**src/rtl/spi_pkg.sv**
```systemverilog
// rtl/spi_pkg.sv - shared SPI types and mode constants for master and slave
package spi_pkg;

  typedef enum logic {
    IDLE  = 1'b0,
    SHIFT = 1'b1
  } spi_slave_state_t;

  localparam int SPI_DATA_W = 8;

  // Mode 0 on both sides: sample on sclk rise, change on sclk fall
  localparam bit SPI_CPOL = 1'b0;
  localparam bit SPI_CPHA = 1'b0;

endpackage

```
**src/rtl/spi_sync_edge.sv**
```systemverilog
// rtl/spi_sync_edge.sv - multi-flop synchronizer with rise/fall pulse detect
module spi_sync_edge
  import spi_pkg::*;
#(
  parameter int   SYNC_STAGES = 2,
  parameter logic RESET_VAL   = 1'b0
) (
  input  logic clk,
  input  logic rst,
  input  logic din,
  output logic dout,
  output logic rise,
  output logic fall
);

  logic [SYNC_STAGES-1:0] sync_q, sync_d;
  logic                   prev_q, prev_d;

  always_comb begin
    sync_d = {sync_q[SYNC_STAGES-2:0], din};
    prev_d = sync_q[SYNC_STAGES-1];
  end

  always_ff @(posedge clk or posedge rst) begin
    if (rst) begin
      sync_q <= {SYNC_STAGES{RESET_VAL}};
      prev_q <= RESET_VAL;
    end else begin
      sync_q <= sync_d;
      prev_q <= prev_d;
    end
  end

  assign dout = sync_q[SYNC_STAGES-1];
  assign rise = dout & ~prev_q;
  assign fall = ~dout & prev_q;

endmodule

```
**src/rtl/spi_slave_core.sv**
```systemverilog
// rtl/spi_slave_core.sv - oversampled mode-0 SPI target with TX shadow and RX strobe
module spi_slave_core
  import spi_pkg::*;
#(
  parameter int DATA_W      = SPI_DATA_W,
  parameter int SYNC_STAGES = 2
) (
  input  logic              clk,
  input  logic              rst,
  input  logic              sclk,
  input  logic              cs_n,
  input  logic              mosi,
  output logic              miso,
  output logic              miso_oe,
  input  logic [DATA_W-1:0] tx_data,
  input  logic              tx_valid,
  output logic              tx_ready,
  output logic [DATA_W-1:0] rx_data,
  output logic              rx_valid,
  output logic              busy,
  output logic              tx_underrun,
  output logic              frame_abort
);

  localparam int              CNT_W    = $clog2(DATA_W);
  localparam logic [CNT_W-1:0] LAST_BIT = CNT_W'(DATA_W - 1);

  logic sclk_rise, sclk_fall, cs_rise, cs_fall, mosi_s;
  logic sclk_lvl_unused, cs_lvl_unused, mosi_rise_unused, mosi_fall_unused;

  spi_sync_edge #(.SYNC_STAGES(SYNC_STAGES), .RESET_VAL(1'b0)) u_sync_sclk (
    .clk(clk), .rst(rst), .din(sclk),
    .dout(sclk_lvl_unused), .rise(sclk_rise), .fall(sclk_fall)
  );

  spi_sync_edge #(.SYNC_STAGES(SYNC_STAGES), .RESET_VAL(1'b1)) u_sync_cs (
    .clk(clk), .rst(rst), .din(cs_n),
    .dout(cs_lvl_unused), .rise(cs_rise), .fall(cs_fall)
  );

  // Same depth as sclk so the sampled bit lines up with the detected rise
  spi_sync_edge #(.SYNC_STAGES(SYNC_STAGES), .RESET_VAL(1'b0)) u_sync_mosi (
    .clk(clk), .rst(rst), .din(mosi),
    .dout(mosi_s), .rise(mosi_rise_unused), .fall(mosi_fall_unused)
  );

  spi_slave_state_t  state_q, state_d;
  logic [DATA_W-1:0] shadow_q, shadow_d;
  logic              shadow_full_q, shadow_full_d;
  logic [DATA_W-1:0] tx_shift_q, tx_shift_d;
  logic [DATA_W-1:0] rx_shift_q, rx_shift_d;
  logic [CNT_W-1:0]  bit_cnt_q, bit_cnt_d;
  logic [DATA_W-1:0] rx_data_q, rx_data_d;
  logic              rx_valid_q, rx_valid_d;
  logic              miso_q, miso_d;
  logic              miso_oe_q, miso_oe_d;
  logic              busy_q, busy_d;
  logic              tx_underrun_q, tx_underrun_d;
  logic              frame_abort_q, frame_abort_d;
  logic              reload;

  always_comb begin
    state_d       = state_q;
    shadow_d      = shadow_q;
    shadow_full_d = shadow_full_q;
    tx_shift_d    = tx_shift_q;
    rx_shift_d    = rx_shift_q;
    bit_cnt_d     = bit_cnt_q;
    rx_data_d     = rx_data_q;
    rx_valid_d    = 1'b0;
    miso_d        = miso_q;
    miso_oe_d     = miso_oe_q;
    busy_d        = busy_q;
    tx_underrun_d = 1'b0;
    frame_abort_d = 1'b0;
    reload        = 1'b0;

    case (state_q)
      IDLE: begin
        if (cs_fall) begin
          state_d    = SHIFT;
          reload     = 1'b1;
          bit_cnt_d  = '0;
          rx_shift_d = '0;
          busy_d     = 1'b1;
          miso_oe_d  = 1'b1;
        end
      end
      SHIFT: begin
        // cs_n rise takes priority over any sclk edge seen in the same cycle
        if (cs_rise) begin
          state_d       = IDLE;
          frame_abort_d = (bit_cnt_q != '0);
          bit_cnt_d     = '0;
          rx_shift_d    = '0;
          tx_shift_d    = '0;
          busy_d        = 1'b0;
          miso_oe_d     = 1'b0;
          miso_d        = 1'b0;
        end else if (sclk_rise) begin
          rx_shift_d = {rx_shift_q[DATA_W-2:0], mosi_s};
          if (bit_cnt_q == LAST_BIT) begin
            bit_cnt_d  = '0;
            rx_data_d  = rx_shift_d;
            rx_valid_d = 1'b1;
          end else begin
            bit_cnt_d = bit_cnt_q + 1'b1;
          end
        end else if (sclk_fall) begin
          if (bit_cnt_q == '0) begin
            reload = 1'b1;
          end else begin
            tx_shift_d = {tx_shift_q[DATA_W-2:0], 1'b0};
            miso_d     = tx_shift_d[DATA_W-1];
          end
        end
      end
      default: state_d = IDLE;
    endcase

    if (reload) begin
      if (shadow_full_q) begin
        tx_shift_d    = shadow_q;
        shadow_full_d = 1'b0;
      end else begin
        tx_shift_d    = '0;
        tx_underrun_d = 1'b1;
      end
      miso_d = tx_shift_d[DATA_W-1];
    end

    // Capture after the copy so a same-cycle load keeps the shadow full
    if (tx_valid && !shadow_full_q) begin
      shadow_d      = tx_data;
      shadow_full_d = 1'b1;
    end
  end

  always_ff @(posedge clk or posedge rst) begin
    if (rst) begin
      state_q       <= IDLE;
      shadow_q      <= '0;
      shadow_full_q <= 1'b0;
      tx_shift_q    <= '0;
      rx_shift_q    <= '0;
      bit_cnt_q     <= '0;
      rx_data_q     <= '0;
      rx_valid_q    <= 1'b0;
      miso_q        <= 1'b0;
      miso_oe_q     <= 1'b0;
      busy_q        <= 1'b0;
      tx_underrun_q <= 1'b0;
      frame_abort_q <= 1'b0;
    end else begin
      state_q       <= state_d;
      shadow_q      <= shadow_d;
      shadow_full_q <= shadow_full_d;
      tx_shift_q    <= tx_shift_d;
      rx_shift_q    <= rx_shift_d;
      bit_cnt_q     <= bit_cnt_d;
      rx_data_q     <= rx_data_d;
      rx_valid_q    <= rx_valid_d;
      miso_q        <= miso_d;
      miso_oe_q     <= miso_oe_d;
      busy_q        <= busy_d;
      tx_underrun_q <= tx_underrun_d;
      frame_abort_q <= frame_abort_d;
    end
  end

  assign miso        = miso_q;
  assign miso_oe     = miso_oe_q;
  assign tx_ready    = ~shadow_full_q;
  assign rx_data     = rx_data_q;
  assign rx_valid    = rx_valid_q;
  assign busy        = busy_q;
  assign tx_underrun = tx_underrun_q;
  assign frame_abort = frame_abort_q;

endmodule

```
**config.mk**
```make
export PLATFORM = asap7
export DESIGN_NAME = spi_slave_core
export DESIGN_NICKNAME = d
export VERILOG_FILES = /design/src/rtl/spi_pkg.sv /design/src/rtl/spi_sync_edge.sv /design/src/rtl/spi_slave_core.sv
export SDC_FILE = /design/constraint.sdc
export NUM_CORES = 1
export LEC_CHECK = 0
export CAP_MARGIN = 20
export CORE_MARGIN = 1
export CORE_UTILIZATION = 35
export CORNER = BC
export CTS_CLUSTER_SIZE = 14
export DETAILED_ROUTE_END_ITERATION = 12
export DONT_BUFFER_PORTS = 1
export GPL_TIMING_DRIVEN = 0
export SLEW_MARGIN = 40
export SYNTH_ARGS = -nofsm -noshare
export SYNTH_HDL_FRONTEND = slang
export SYNTH_HIERARCHICAL = 1
export SYNTH_MINIMUM_KEEP_SIZE = 0
export SYNTH_SLANG_ARGS = --single-unit
```
**constraint.sdc**
```tcl
# times in ps, capacitances in fF
create_clock -name clk -period 190 [get_ports clk]
set_input_delay 19 -clock clk [delete_from_list [all_inputs] [get_ports clk]]
set_output_delay 19 -clock clk [all_outputs]
set_load 0.5 [all_outputs]
```
# Word level (Yosys, flattened, before mapping)
# Index checks and enable logic that the tools add are counted.
[totals]
output_inout_bits = 15
latch_bits = 0
input_bits = 14
mem_bits_rw = 0
rom_bits = 0
mem_count = 0
register_bits = 48
[classes]
n_eq_ne = 6
div_mod_pow = 0
shift = 0
add_sub_neg = 1
mul = 0
bitwise_logic = 11
magnitude_cmp = 0
muxes = 43
n_reduce_logical = 11
[op_table]
columns = ["cell", "count"]
rows = [
  ["$mux W7", 9],
  ["$mux W1", 24],
  ["$pmux W7 S2", 1],
  ["$mux W3", 4],
  ["$mux W8", 1],
  ["$reduce_and A4 Y1", 2],
  ["$not A1 Y1", 7],
  ["$ne A3 B3 Y1 const B", 2],
  ["$pmux W1 S2", 3],
  ["$pmux W3 S2", 1],
  ["$reduce_bool A3 Y1", 2],
  ["$and A1 B1 Y1", 4],
  ["$ne A2 B2 Y1 const B", 2],
  ["$reduce_and A2 Y1", 2],
  ["$reduce_bool A2 Y1", 2],
  ["$add A3 B1 Y3 const B", 1],
  ["$eq A3 B3 Y1 const B", 1],
  ["$logic_not A3 Y1", 1],
  ["$ne A3 B1 Y1 const B", 1],
  ["$logic_and A1 B1 Y1", 1],
  ["$logic_not A1 Y1", 1],
]

# Logic depth before layout (Yosys ltp)
# Gate-level depths: netlist of run 1.
[logic_depth]
ltp_word = 8
mapped_depth = 8
ltp_nobuf = 6

# Modules after synthesis
# The synthesis of run 1 kept the hierarchy.
[modules_own_cells]
columns = ["module", "cells_per_inst", "area_per_inst_um2", "n_inst"]
rows = [
  ["spi_slave_core", 182, 27.440, 1],
  ["spi_sync_edge", 9, 1.589, 3],
]

# Worst setup path before layout of run 1
# Ideal clock, no wire load.
[synth_timing]
kind = "reg-to-reg"
start = "reg u_sync_cs.sync_q[1]"
end = "reg miso_q, in the netlist miso"
t_arrival_ps = 163.1
synth_period_minus_slack_ps = 177.9
slack_ps = 12.1
required_ps = 175.1
setup_ps = 14.9
path_stages_with_launch = 7
path_cell_list = "DFFASRHQNx1 -> INVx4 -> AND2x4 -> OR2x2 -> OR5x1 -> OAI21x1 -> AO221x2"
[synth_between]
elab_cells_between_ends = 14
[synth_rtl]
columns = ["element", "line", "source"]
rows = [
  ["start: declaration", "spi_sync_edge.sv:16", "logic [SYNC_STAGES-1:0] sync_q, sync_d;"],
  ["start signal: assignment", "spi_sync_edge.sv:26", "sync_q <= {SYNC_STAGES{RESET_VAL}};"],
  ["start signal: assignment", "spi_sync_edge.sv:29", "sync_q <= sync_d;"],
  ["$and A1 B1 Y1 *", "spi_sync_edge.sv:35", "assign rise = dout & ~prev_q;"],
  ["named net cs_rise", "spi_slave_core.sv:28", "logic sclk_rise, sclk_fall, cs_rise, cs_fall, mosi_s;"],
  ["$mux W1", "spi_slave_core.sv:91", "if (cs_rise) begin"],
  ["$pmux W1 S2", "spi_slave_core.sv:78", "case (state_q)"],
  ["$ne A3 B3 Y1 (no source line), or another cell as far along", "--", ""],
  ["$reduce_and A4 Y1 (no source line)", "--", ""],
  ["end signal: assignment", "spi_slave_core.sv:163", "miso_q <= miso_d;"],
  ["end: declaration", "spi_slave_core.sv:55", "logic miso_q, miso_d;"],
]
# Mark *: on every way through the listed nets, which the timed path passes. The rest lies on a longest branch. The select of a mux whose other input is x is not followed.
# A chain may end at the register's enable or synchronous reset.

# Worst setup path after layout of run 1
[layout_timing]
start = "reg u_sync_cs.sync_q[1]"
end = "reg tx_shift_q[4]"
[layout_between]
elab_cells_between_ends = 14
[layout_rtl]
columns = ["element", "line", "source"]
rows = [
  ["$and A1 B1 Y1 *", "spi_sync_edge.sv:35", ""],
  ["named net cs_rise", "spi_slave_core.sv:28", ""],
  ["$mux W1", "spi_slave_core.sv:91", ""],
  ["$pmux W1 S2", "spi_slave_core.sv:78", ""],
  ["$ne A3 B3 Y1 (no source line), or another cell as far along", "--", ""],
  ["$reduce_and A4 Y1 (no source line)", "--", ""],
  ["end signal: assignment", "spi_slave_core.sv:158", "tx_shift_q <= tx_shift_d;"],
  ["end: declaration", "spi_slave_core.sv:50", "logic [DATA_W-1:0] tx_shift_q, tx_shift_d;"],
]
# Marked as above.

==> key figures, run 1 <==
Setup path
  • Type of destination of the critical path: flip-flop
  • Flop-to-flop setup slack: 1 ps
  • Number of cells traversed by the worst register-to-register path: 6
  • Launching element type of the critical path: flip-flop
  • Critical path class: flip-flop to flip-flop
  • Required time of the critical path: 219 ps
  • Reg-to-Reg Start: u_sync_cs/sync_q[1]
  • Maximum fanout along the worst path: 9
  • CP Data Arrival Time: 217 ps
  • Worst R2R End: tx_shift_q[4]

STA
  • Part of the cycle the worst path needs: 0.993
  • Clock tree skew after final layout: 3.63 ps
  • Total count of hold-check failures in the final report: 0
  • Number of max-slew violations in the final report: 0
  • Final setup viols: 0
  • Maximum operating frequency: 5300 MHz
  • Total Negative Setup Slacks: 0 ps
  • Headroom to the max-slew limit: 0.608
  • Worst-margin pin slew: 125 ps
  • Min Clock Period, post-route: 189 ps
  • Setup repair after global routing missed its margin: true

Pwr
  • Pwr per Cell Area: 23200 nW/um^2
  • Design Power: 0.928 mW
  • Leakage component of the power: 17.6 nW
  • Peak ir drop on the vdd network: 0.00436 V

Clock network
  • TritonCTS Buffers: 5
  • CTS Sinks: 48
  • TritonCTS clock tree: done
  • Maximum buffer depth of the clock tree: 2
  • Clock transition time at the flip-flop clock pins of the worst setup and hold paths: 30 ps
  • Clock H-tree levels: 2
  • Clock latency on the worst-skew pair: 41 ps
  • Master cell of the clock root buffer: BUFx2_ASAP7_75t_R

Floorplanning
  • Top-Level Pins: 29
  • Row Count: 34
  • Die footprint: 132 sq um
  • Initial core utilization: 0.364
  • Area inside the core boundary: 86.8 sq um
  • Die span in x: 11.5 microns
  • Die boundary height: 11.5 microns

Outcome
  • Status: complete, no violations

GRT
  • Number of global-route vias before repair: 1850
  • Global-route wire length before repair: 812 microns
  • Largest net degree at the start of global routing: 41
  • Overall overflow remaining after global route: 0
  • Combined global-route utilization of all metal layers: 0.0468

Layout
  • Fraction of layout instances using a drive strength above 1: 0.339
  • Footprint of the flip-flops and latches: 18.2 sq um
  • Final core utilization: 0.461
  • Area Growth Syn to Fin: 26.4%
  • Count of fill cells added during filler insertion: 473
  • Combined area of the multi-input logic cells: 10.1 sq um
  • Number of antenna cells inserted: 0
  • Final std cell area, no fill: 39.9 sq um
  • Final-stage net count: 320

Routing
  • Routed wire length per instance: 1.31 microns
  • First DRT Iteration DRCs: 16
  • Mean number of vias per cell: 5.29
  • Sum of M3 wire segment lengths after detailed routing: 242 microns
  • Router iterations before antenna repair: 3
  • Routed wire length: 491 microns
  • Via count of the routed design: 1982
  • Post-detailed-route count of antenna-violating nets: 0
  • M2 WL: 197 microns
  • DR DRC count: 0
  • Detailed-routed wire length on M4: 34 microns

Synth
  • Synthesized area divided by synthesized cell count: 0.153 sq um
  • Synthesized instance count: 206
  • Netlist area before placement: 31.6 sq um
  • Warning count from the yosys run: 35

Place
  • Number of buffers added on ports: 0
  • Final weighted congestion of routability-driven global placement: 0.520
  • Post-placement cell area: 35.5 sq um
  • HPWL after DPL: 329 microns

Flow run
  • # Max-Cap Violations: 0

Worst hold path
  • Type of the tightest min-delay check: input port to async pin
-- metal layers --
metal,share of wire,track usage,up-vias
M1,-,-,793
M2,0.40,0.101,1109
M3,0.49,0.0927,62
M4,0.069,0.0182,18
M5,0.035,0.0182,0
M6,0,0,0
M7,0,0,-
-- worst max-delay path: stages (launching register included) --
cell and delay [ps]:
DFFASRHQNx1_ASAP7_75t_R 52, INVx4_ASAP7_75t_R 8, AND2x4_ASAP7_75t_R 17, OR2x2_ASAP7_75t_R 19
OR5x1_ASAP7_75t_R 35, OAI21x1_ASAP7_75t_R 15, AO221x2_ASAP7_75t_R 30
-- area by class of cell --
type / count / area share
tie cells: 48 / 0.0526
plain buffers: 8 / 0.0190
clock inverters: 1 / 0.00182
repair buffers: 50 / 0.0938
clock buffers: 7 / 0.0168
well taps: 68 / 0.0496
multi-input cells: 96 / 0.254
inverters: 49 / 0.0573
flip-flops and latches: 48 / 0.455
-- per-stage QoR --
stage               worst slack [ps]  instances  hold WS, ps
global route                   -4.09        375         2.09
CTS                            0.808        369         1.36
detailed placement              1.96        318         7.50
finish                          1.37        375         2.52
floorplan                       12.1        250         5.89
global placement                3.03        318         8.53
-- registers in the layout (all words and copies together) (netlist names) --
register / count
rx_valid: 1
u_sync_mosi/sync_q: 2
miso: 1
busy: 1
u_sync_sclk/prev_q: 1
tx_underrun: 1
shadow_full_q: 1
tx_shift_q: 7
u_sync_cs/sync_q: 2
frame_abort: 1
u_sync_sclk/sync_q: 2
u_sync_cs/prev_q: 1
state_q: 1
bit_cnt_q: 3
rx_shift_q: 7
rx_data: 8
shadow_q: 8
-- cells in the final DEF, fill, tap and decap left out, types with 2 or more instances in the layout --
cell and n:
BUFx6f_ASAP7_75t_R 2, AND2x4_ASAP7_75t_R 2, OAI21x1_ASAP7_75t_R 9, INVx1_ASAP7_75t_R 45, TIEHIx1_ASAP7_75t_R 48, OA21x2_ASAP7_75t_R 19
BUFx3_ASAP7_75t_R 9, AND2x2_ASAP7_75t_R 2, BUFx2_ASAP7_75t_R 53, AND3x1_ASAP7_75t_R 5, AO21x1_ASAP7_75t_R 6, DFFASRHQNx1_ASAP7_75t_R 48
INVx4_ASAP7_75t_R 3, NOR2x1_ASAP7_75t_R 9, AO221x2_ASAP7_75t_R 7, OR3x1_ASAP7_75t_R 6, NAND2x1_ASAP7_75t_R 20
-- how the worst max path moves through the flow --
stage	cells past startpoint	startpoint	to
floorplan	6	u_sync_cs/sync_q[1]	miso
global placement	6	u_sync_sclk/sync_q[1]	rx_data[0]
detailed placement	6	u_sync_sclk/sync_q[1]	rx_data[0]
CTS	6	u_sync_cs/sync_q[1]	tx_shift_q[4]
global route	6	u_sync_cs/sync_q[1]	tx_shift_q[2]
finish	6	u_sync_cs/sync_q[1]	tx_shift_q[4]
-- repair_timing --
action / CTS / global route
pin swaps: 1 / 1
endpoints found under the setup margin: 20 / 23
setup buffers: 1 / 6
hold buffers: 43 / 0
hold endpoints to repair: 60 / 0
resized for setup: 0 / 1
-- report_power, final --
part	switching, mW	internal (mW)	total [mW]
clock	0.121	0.0815	0.203
combinational	0.126	0.151	0.277
sequential	0.0582	0.390	0.448
total	0.305	0.623	0.928
No activity file was read; power rests on OpenSTA's default activity.
==> inputs of run 2 (changes only) <==
Settings changed: ABC_AREA from default to 1, CAP_MARGIN 20 to default.
==> run 2 against run 1 <==
  * Synthesized cell count rose by 17%
  * Global-route usage is 0.32 points higher
  * Clock power fell by 9%
  * Die area up 6.1%
  * The flow now finishes with violations (setup timing)
  * Cell area up 9.2%
  * Largest power group unchanged
  * Core utilization down 0.15 points
  * Non-clock buffer count increased by 9
==> key figures, run 2 <==
Outcome
  • Status: complete, but fails checks
  • Violations in the final reports: setup timing

Setup path
  • Reg-to-Reg Start: u_sync_cs/sync_q[1]
  • Worst Path Buf+Inv: 3 (+2)
  • Worst R2R End: tx_shift_q[6]
  • Required time of the critical path: 219 ps (about the same)
  • Critical path class: flip-flop to flip-flop
  • Cell-by-cell trace of the critical path: BUFx3, INVx4, NOR2x2, NAND2x1, OAI21x1, BUFx4f, OAI21x1, NAND2x2, NAND2x1
  • Cell with the biggest individual delay on the critical path: DFFASRHQNx1_ASAP7_75t_R
  • CP Data Arrival Time: 228 ps (+11 ps)
  • Maximum fanout along the worst path: 10 (+1)
  • Flop-to-flop setup slack: -9 ps (-11 ps)
  • Number of cells traversed by the worst register-to-register path: 9 (+3)
  • Category of cells accounting for the largest share of critical-path delay: buffers and inverters
  • Launching element type of the critical path: flip-flop
  • Type of destination of the critical path: flip-flop
  • CP peak stage delay: 49 ps (-2 ps)

Floorplanning
  • Area inside the core boundary: 95.0 sq um (+9.5%)
  • Row Count: 36 (+5.9%)
  • Initial core utilization: 0.357 (-0.00677)
  • Top-Level Pins: 29 (unchanged)
  • Die span in x: 11.8 microns (+3.0%)
  • Die boundary height: 11.8 microns (+3.0%)
  • Die footprint: 140 sq um (+6.1%)

Routing
  • DR DRC count: 0 (unchanged)
  • Mean number of vias per cell: 5.10 (-3.5%)
  • Routed wire length: 530 microns (+7.9%)
  • Routed wire length per instance: 1.25 microns (-4.5%)
  • First DRT Iteration DRCs: 26 (+10)
  • Via count of the routed design: 2163 (+9.1%)
  • Post-detailed-route count of antenna-violating nets: 0 (unchanged)
  • Router iterations before antenna repair: 3 (unchanged)

STA
  • Final setup viols: 8 (+8)
  • Worst-margin pin slew: 128 ps (+2.91 ps)
  • Part of the cycle the worst path needs: 1.05 (+0.0572)
  • Number of max-slew violations in the final report: 0 (unchanged)
  • Maximum operating frequency: 5010 MHz (-5.4%)
  • Clock tree skew after final layout: 3.72 ps (+0.0896 ps)
  • Min Clock Period, post-route: 199 ps (+10.9 ps)
  • Setup repair after global routing missed its margin: true
  • Headroom to the max-slew limit: 0.599 (-0.00909)
  • Setup WS post-layout: -9.49 ps (-10.9 ps)
  • Total count of hold-check failures in the final report: 0 (unchanged)

Synth
  • Synthesized area divided by synthesized cell count: 0.140 sq um (-8.5%)
  • Warning count from the yosys run: 35 (unchanged)
  • Netlist area before placement: 34.0 sq um (+7.5%)
  • Synthesized instance count: 242 (+17%)

Pwr
  • Leakage component of the power: 19.6 nW (+12%)
  • Peak ir drop on the vdd network: 0.00696 V (+60%)
  • Pwr per Cell Area: 24500 nW/um^2 (+5.4%)

Layout
  • Area Growth Syn to Fin: 28.4%
  • Final std cell area, no fill: 43.6 sq um (+9.2%)
  • Leading cell type in the layout, fill and taps excluded: BUFx2_ASAP7_75t_R
  • Leading cell types in the layout, fill and taps excluded: BUFx2_ASAP7_75t_R, DFFASRHQNx1_ASAP7_75t_R, TIEHIx1_ASAP7_75t_R
  • Final core utilization: 0.459 (-0.00148)
  • Fraction of layout instances using a drive strength above 1: 0.276 (-0.0632)
  • Final-stage net count: 365 (+14%)
  • Count of fill cells added during filler insertion: 506 (+7.0%)
  • Number of antenna cells inserted: 0 (unchanged)

Place
  • Post-placement cell area: 38.0 sq um (+7.0%)
  • Final weighted congestion of routability-driven global placement: 0.498 (-4.2%)
  • Number of buffers added on ports: 0 (unchanged)
  • HPWL after DPL: 346 microns (+5.4%)

GRT
  • Overall overflow remaining after global route: 0 (unchanged)
  • Global-route wire length before repair: 919 microns (+13%)
  • Number of global-route vias before repair: 2120 (+15%)
  • Largest net degree at the start of global routing: 41 (unchanged)
  • Combined global-route utilization of all metal layers: 0.0500 (+0.00323)

Worst hold path
  • Type of the tightest min-delay check: input port to flip-flop
  • Beginning of the worst hold path: sclk
  • WHS Path Cells: 4
  • Worst-case hold path end point: u_sync_sclk/sync_q[0]

Flow run
  • # Max-Cap Violations: 0 (unchanged)

Clock network
  • TritonCTS Buffers: 5 (unchanged)
  • TritonCTS clock tree: done
  • Clock H-tree levels: 2 (unchanged)
  • Clock latency on the worst-skew pair: 42 ps (about the same)
  • Master cell of the clock root buffer: BUFx2_ASAP7_75t_R
  • CTS Sinks: 48 (unchanged)
  • Clock transition time at the flip-flop clock pins of the worst setup and hold paths: 34 ps (+4 ps)
  • Maximum buffer depth of the clock tree: 2 (unchanged)
-- run 2: worst reg2reg max path: cells and delay by family, from the launching register on --
kind	cells	stage delay (ps)
and+or+nand+nor	4	45
buffers and inverters	3	51
AOI/OAI and AO/OA	2	41
DFF	1	49
-- run 2: layer usage --
layer  wire length, microns  part of all wire  GRT usage  vias to the layer above
M7                        0                 0          0                        -
M6                        0                 0          0                        0
M5                       17             0.032     0.0154                        0
M4                       30             0.057     0.0166                       14
M3                      248              0.47     0.0967                       67
M2                      233              0.44      0.117                     1188
M1                        -                 -          -                      894
-- run 2: what timing repair did --
item,in CTS,in global routing
resized for setup,5,2
hold buffers,41,0
pin swaps,8,3
hold endpoints to repair,59,0
endpoints found under the setup margin,27,17
setup buffers,17,1
-- run 2: area by class of cell --
type	instances	area, sq um	share of cell area
Clock inverter	3	0.467	0.0107
Tie cell	48	2.10	0.0481
Buffer	8	0.787	0.0181
Inverter	50	2.41	0.0552
Tap cell	72	2.10	0.0481
Timing Repair Buffer	59	4.62	0.106
Clock buffer	5	0.365	0.00836
Sequential cell	48	18.2	0.417
Multi-Input combinational cell	131	12.6	0.288
-- run 2: per-stage QoR --
step | setup TNS (ps) | total power, mW | instances | hold slack, ps | setup slack [ps]
3_5_place_dp | -421 | 0.804 | 358 | 8.14 | -38.5
5_1_grt | -141 | 1.11 | 424 | 5.06 | -18.4
3_3_place_gp | -402 | 0.802 | 358 | 7.53 | -37.2
2_1_floorplan | -163 | 0.772 | 286 | 5.89 | -22.2
4_1_cts | -85.8 | 1.07 | 423 | 5.75 | -11.9
6_report | -60.9 | 1.07 | 424 | 7.97 | -9.49
-- run 2: worst max path at each step --
stage                           from       endpoint  slack [ps]  depth (start not counted)
3_3_place_gp        u_sync_cs/prev_q  tx_shift_q[4]         -37                         10
2_1_floorplan       u_sync_cs/prev_q           miso         -22                         10
6_report         u_sync_cs/sync_q[1]  tx_shift_q[6]          -9                          9
4_1_cts        u_sync_sclk/sync_q[1]           miso         -12                         11
3_5_place_dp        u_sync_cs/prev_q  tx_shift_q[6]         -39                         10
5_1_grt        u_sync_sclk/sync_q[1]           miso         -18                         11
-- run 2: report_power, final --
| part | switching, mW | internal, mW | total [mW] |
|---|---|---|---|
| combinational | 0.240 | 0.200 | 0.440 |
| sequential | 0.0508 | 0.393 | 0.444 |
| clock | 0.136 | 0.0485 | 0.184 |
==> inputs of run 3 (changes only) <==
Settings changed: SKIP_CTS_REPAIR_TIMING from default to 1.
==> run 3 against run 2 <==
  * The flow still finishes with violations (setup timing)
  * Sequential cell count is the same
  * Clock skew grew 0.88 ps
  * Die area is the same
  * Highest routed layer unchanged
==> key figures, run 3 (synthesized netlist as in run 2, its figures left out) <==
STA
  • Min Clock Period, post-route: 208 ps (+8.80 ps)
  • Part of the cycle the worst path needs: 1.10 (+0.0463)
  • Total Negative Setup Slacks: -234 ps (-173 ps)
  • Maximum operating frequency: 4800 MHz (-4.2%)
  • Number of max-slew violations in the final report: 0 (unchanged)
  • Clock tree skew after final layout: 4.60 ps (+0.880 ps)
  • Worst hold slack after final layout: 7.57 ps (-0.400 ps)
  • Final setup viols: 17 (+9)
  • Setup repair after global routing missed its margin: true
  • Total count of hold-check failures in the final report: 0 (unchanged)
  • Worst-margin pin slew: 129 ps (+0.285 ps)
  • Setup WS post-layout: -18.3 ps (-8.80 ps)
  • Headroom to the max-slew limit: 0.598 (-0.000890)

Routing
  • Router iterations before antenna repair: 3 (unchanged)
  • Mean number of vias per cell: 5.22 (+2.3%)
  • DR DRC count: 0 (unchanged)
  • Routed wire length per instance: 1.26 microns (+0.56%)
  • Routed wire length: 543 microns (+2.5%)
  • First DRT Iteration DRCs: 17 (-35%)
  • Post-detailed-route count of antenna-violating nets: 0 (unchanged)
  • Via count of the routed design: 2254 (+4.2%)

Floorplanning
  • Top-Level Pins: 29 (unchanged)
  • Die boundary height: 11.8 microns (unchanged)
  • Row Count: 36 (unchanged)
  • Die span in x: 11.8 microns (unchanged)
  • Die footprint: 140 sq um (unchanged)
  • Initial core utilization: 0.357 (unchanged)
  • Area inside the core boundary: 95.0 sq um (unchanged)

Layout
  • Fraction of layout instances using a drive strength above 1: 0.289 (+0.0133)
  • Leading cell type in the layout, fill and taps excluded: BUFx2_ASAP7_75t_R
  • Final std cell area, no fill: 45.0 sq um (+3.1%)
  • Leading cell types in the layout, fill and taps excluded: BUFx2_ASAP7_75t_R, DFFASRHQNx1_ASAP7_75t_R, TIEHIx1_ASAP7_75t_R
  • Final-stage net count: 373 (+2.2%)
  • Final instance count without filler cells: 432 (+1.9%)
  • Number of antenna cells inserted: 0 (unchanged)
  • Final core utilization: 0.473 (+0.0143)
  • Area Growth Syn to Fin: 32.4%

Outcome
  • Violations in the final reports: setup timing
  • Status: complete, but fails checks

Place
  • HPWL after DPL: 346 microns (unchanged)
  • Final weighted congestion of routability-driven global placement: 0.498 (unchanged)
  • Post-Place Worst Slack: -38.5 ps (unchanged)
  • Post-placement cell area: 38.0 sq um (unchanged)
  • Post-Place Cells: 358 (unchanged)
  • Number of buffers added on ports: 0 (unchanged)

GRT
  • Global-route wire length before repair: 825 microns (-10%)
  • Overall overflow remaining after global route: 0 (unchanged)
  • Number of global-route vias before repair: 1841 (-13%)
  • Largest net degree at the start of global routing: 41 (unchanged)
  • Combined global-route utilization of all metal layers: 0.0456 (-0.00445)

Clock network
  • Master cell of the clock root buffer: BUFx2_ASAP7_75t_R
  • Clock H-tree levels: 2 (unchanged)
  • Clock latency on the worst-skew pair: 43 ps (about the same)
  • TritonCTS Buffers: 5 (unchanged)
  • TritonCTS clock tree: done
  • Maximum buffer depth of the clock tree: 2 (unchanged)
  • CTS Sinks: 48 (unchanged)
  • Clock transition time at the flip-flop clock pins of the worst setup and hold paths: 34 ps (about the same)

Pwr
  • Net Sw Frac: 0.397 (-0.00186)
  • Reg power frac: 0.416 (about the same)
  • Leakage component of the power: 21.2 nW (+7.8%)
  • Peak ir drop on the vdd network: 0.00562 V (-19%)
  • Internal power: 0.646 mW (+0.70%)
  • NetSw: 0.426 mW (about the same)
  • Pwr per Cell Area: 23900 nW/um^2 (-2.6%)
  • Clk pwr share: 0.171 (about the same)
  • Combinational power share: 0.412 (about the same)
  • Design Power: 1.07 mW (+0.39%)

Setup path
  • Type of destination of the critical path: flip-flop
  • Maximum fanout along the worst path: 8 (-2)
  • Required time of the critical path: 218 ps (about the same)
  • CP Data Arrival Time: 236 ps (+8 ps)
  • Critical path class: flip-flop to flip-flop
  • Launching element type of the critical path: flip-flop

Worst hold path
  • Type of the tightest min-delay check: input port to flip-flop

Flow run
  • # Max-Cap Violations: 0 (unchanged)
==> run 3: cell count changes in the layout (fill, tap and decap cells not counted), sizes merged <==
cell and delta:
BUF +8
==> run 3: path summary, 6_finish.rpt <==
check / from / endpoint / slack, ps / cells after the start
max in group asynchronous: rst / tx_shift_q[4] / 136 / 4
worst max register to register: u_sync_sclk/sync_q[1] / tx_shift_q[0] / -18 / 8
worst min-delay path: sclk / u_sync_sclk/sync_q[0] / 8 / 4
min in group asynchronous: rst / u_sync_sclk/sync_q[0] / 11 / 5
worst max-delay path: u_sync_sclk/sync_q[1] / tx_shift_q[0] / -18 / 8
worst min register to register: u_sync_cs/sync_q[0] / u_sync_cs/sync_q[1] / 28 / 1
==> run 3: power groups by stage <==
stage,combinational (mW),clock [mW],sequential [mW]
4_1_cts,0.349,0.189,0.448
3_3_place_gp,0.345,0,0.457
6_report,0.442,0.184,0.447
2_1_floorplan,0.321,0,0.452
5_1_grt,0.466,0.197,0.451
3_5_place_dp,0.347,0,0.457
==> run 3: cell type report <==
cell class | instances | area, sq um
fillers | 503 | 50.0
flip-flops and latches | 48 | 18.2
multi-input cells | 131 | 12.6
repair buffers | 66 | 5.53
inverters | 50 | 2.39
well taps | 72 | 2.10
tie cells | 48 | 2.10
plain buffers | 9 | 1.18
clock inverters | 3 | 0.467
clock buffers | 5 | 0.365
==> run 3: per-layer routing <==
layer | global-route usage | vias to the layer above | wire, microns
M1 | - | 909 | -
M2 | 0.108 | 1238 | 236
M3 | 0.0843 | 93 | 248
M4 | 0.0180 | 14 | 40
M5 | 0.0148 | 0 | 17
M6 | 0 | 0 | 0
M7 | 0 | - | 0
==> run 3: critical path: stages, from the launching register on <==
cell	delay, ps
DFFASRHQNx1_ASAP7_75t_R	57
NOR2x1_ASAP7_75t_R	20
NOR2x1_ASAP7_75t_R	15
NAND2x1_ASAP7_75t_R	13
OAI21x1_ASAP7_75t_R	17
NOR2x1_ASAP7_75t_R	13
AOI21x1_ASAP7_75t_R	26
BUFx3_ASAP7_75t_R	22
OAI21x1_ASAP7_75t_R	8
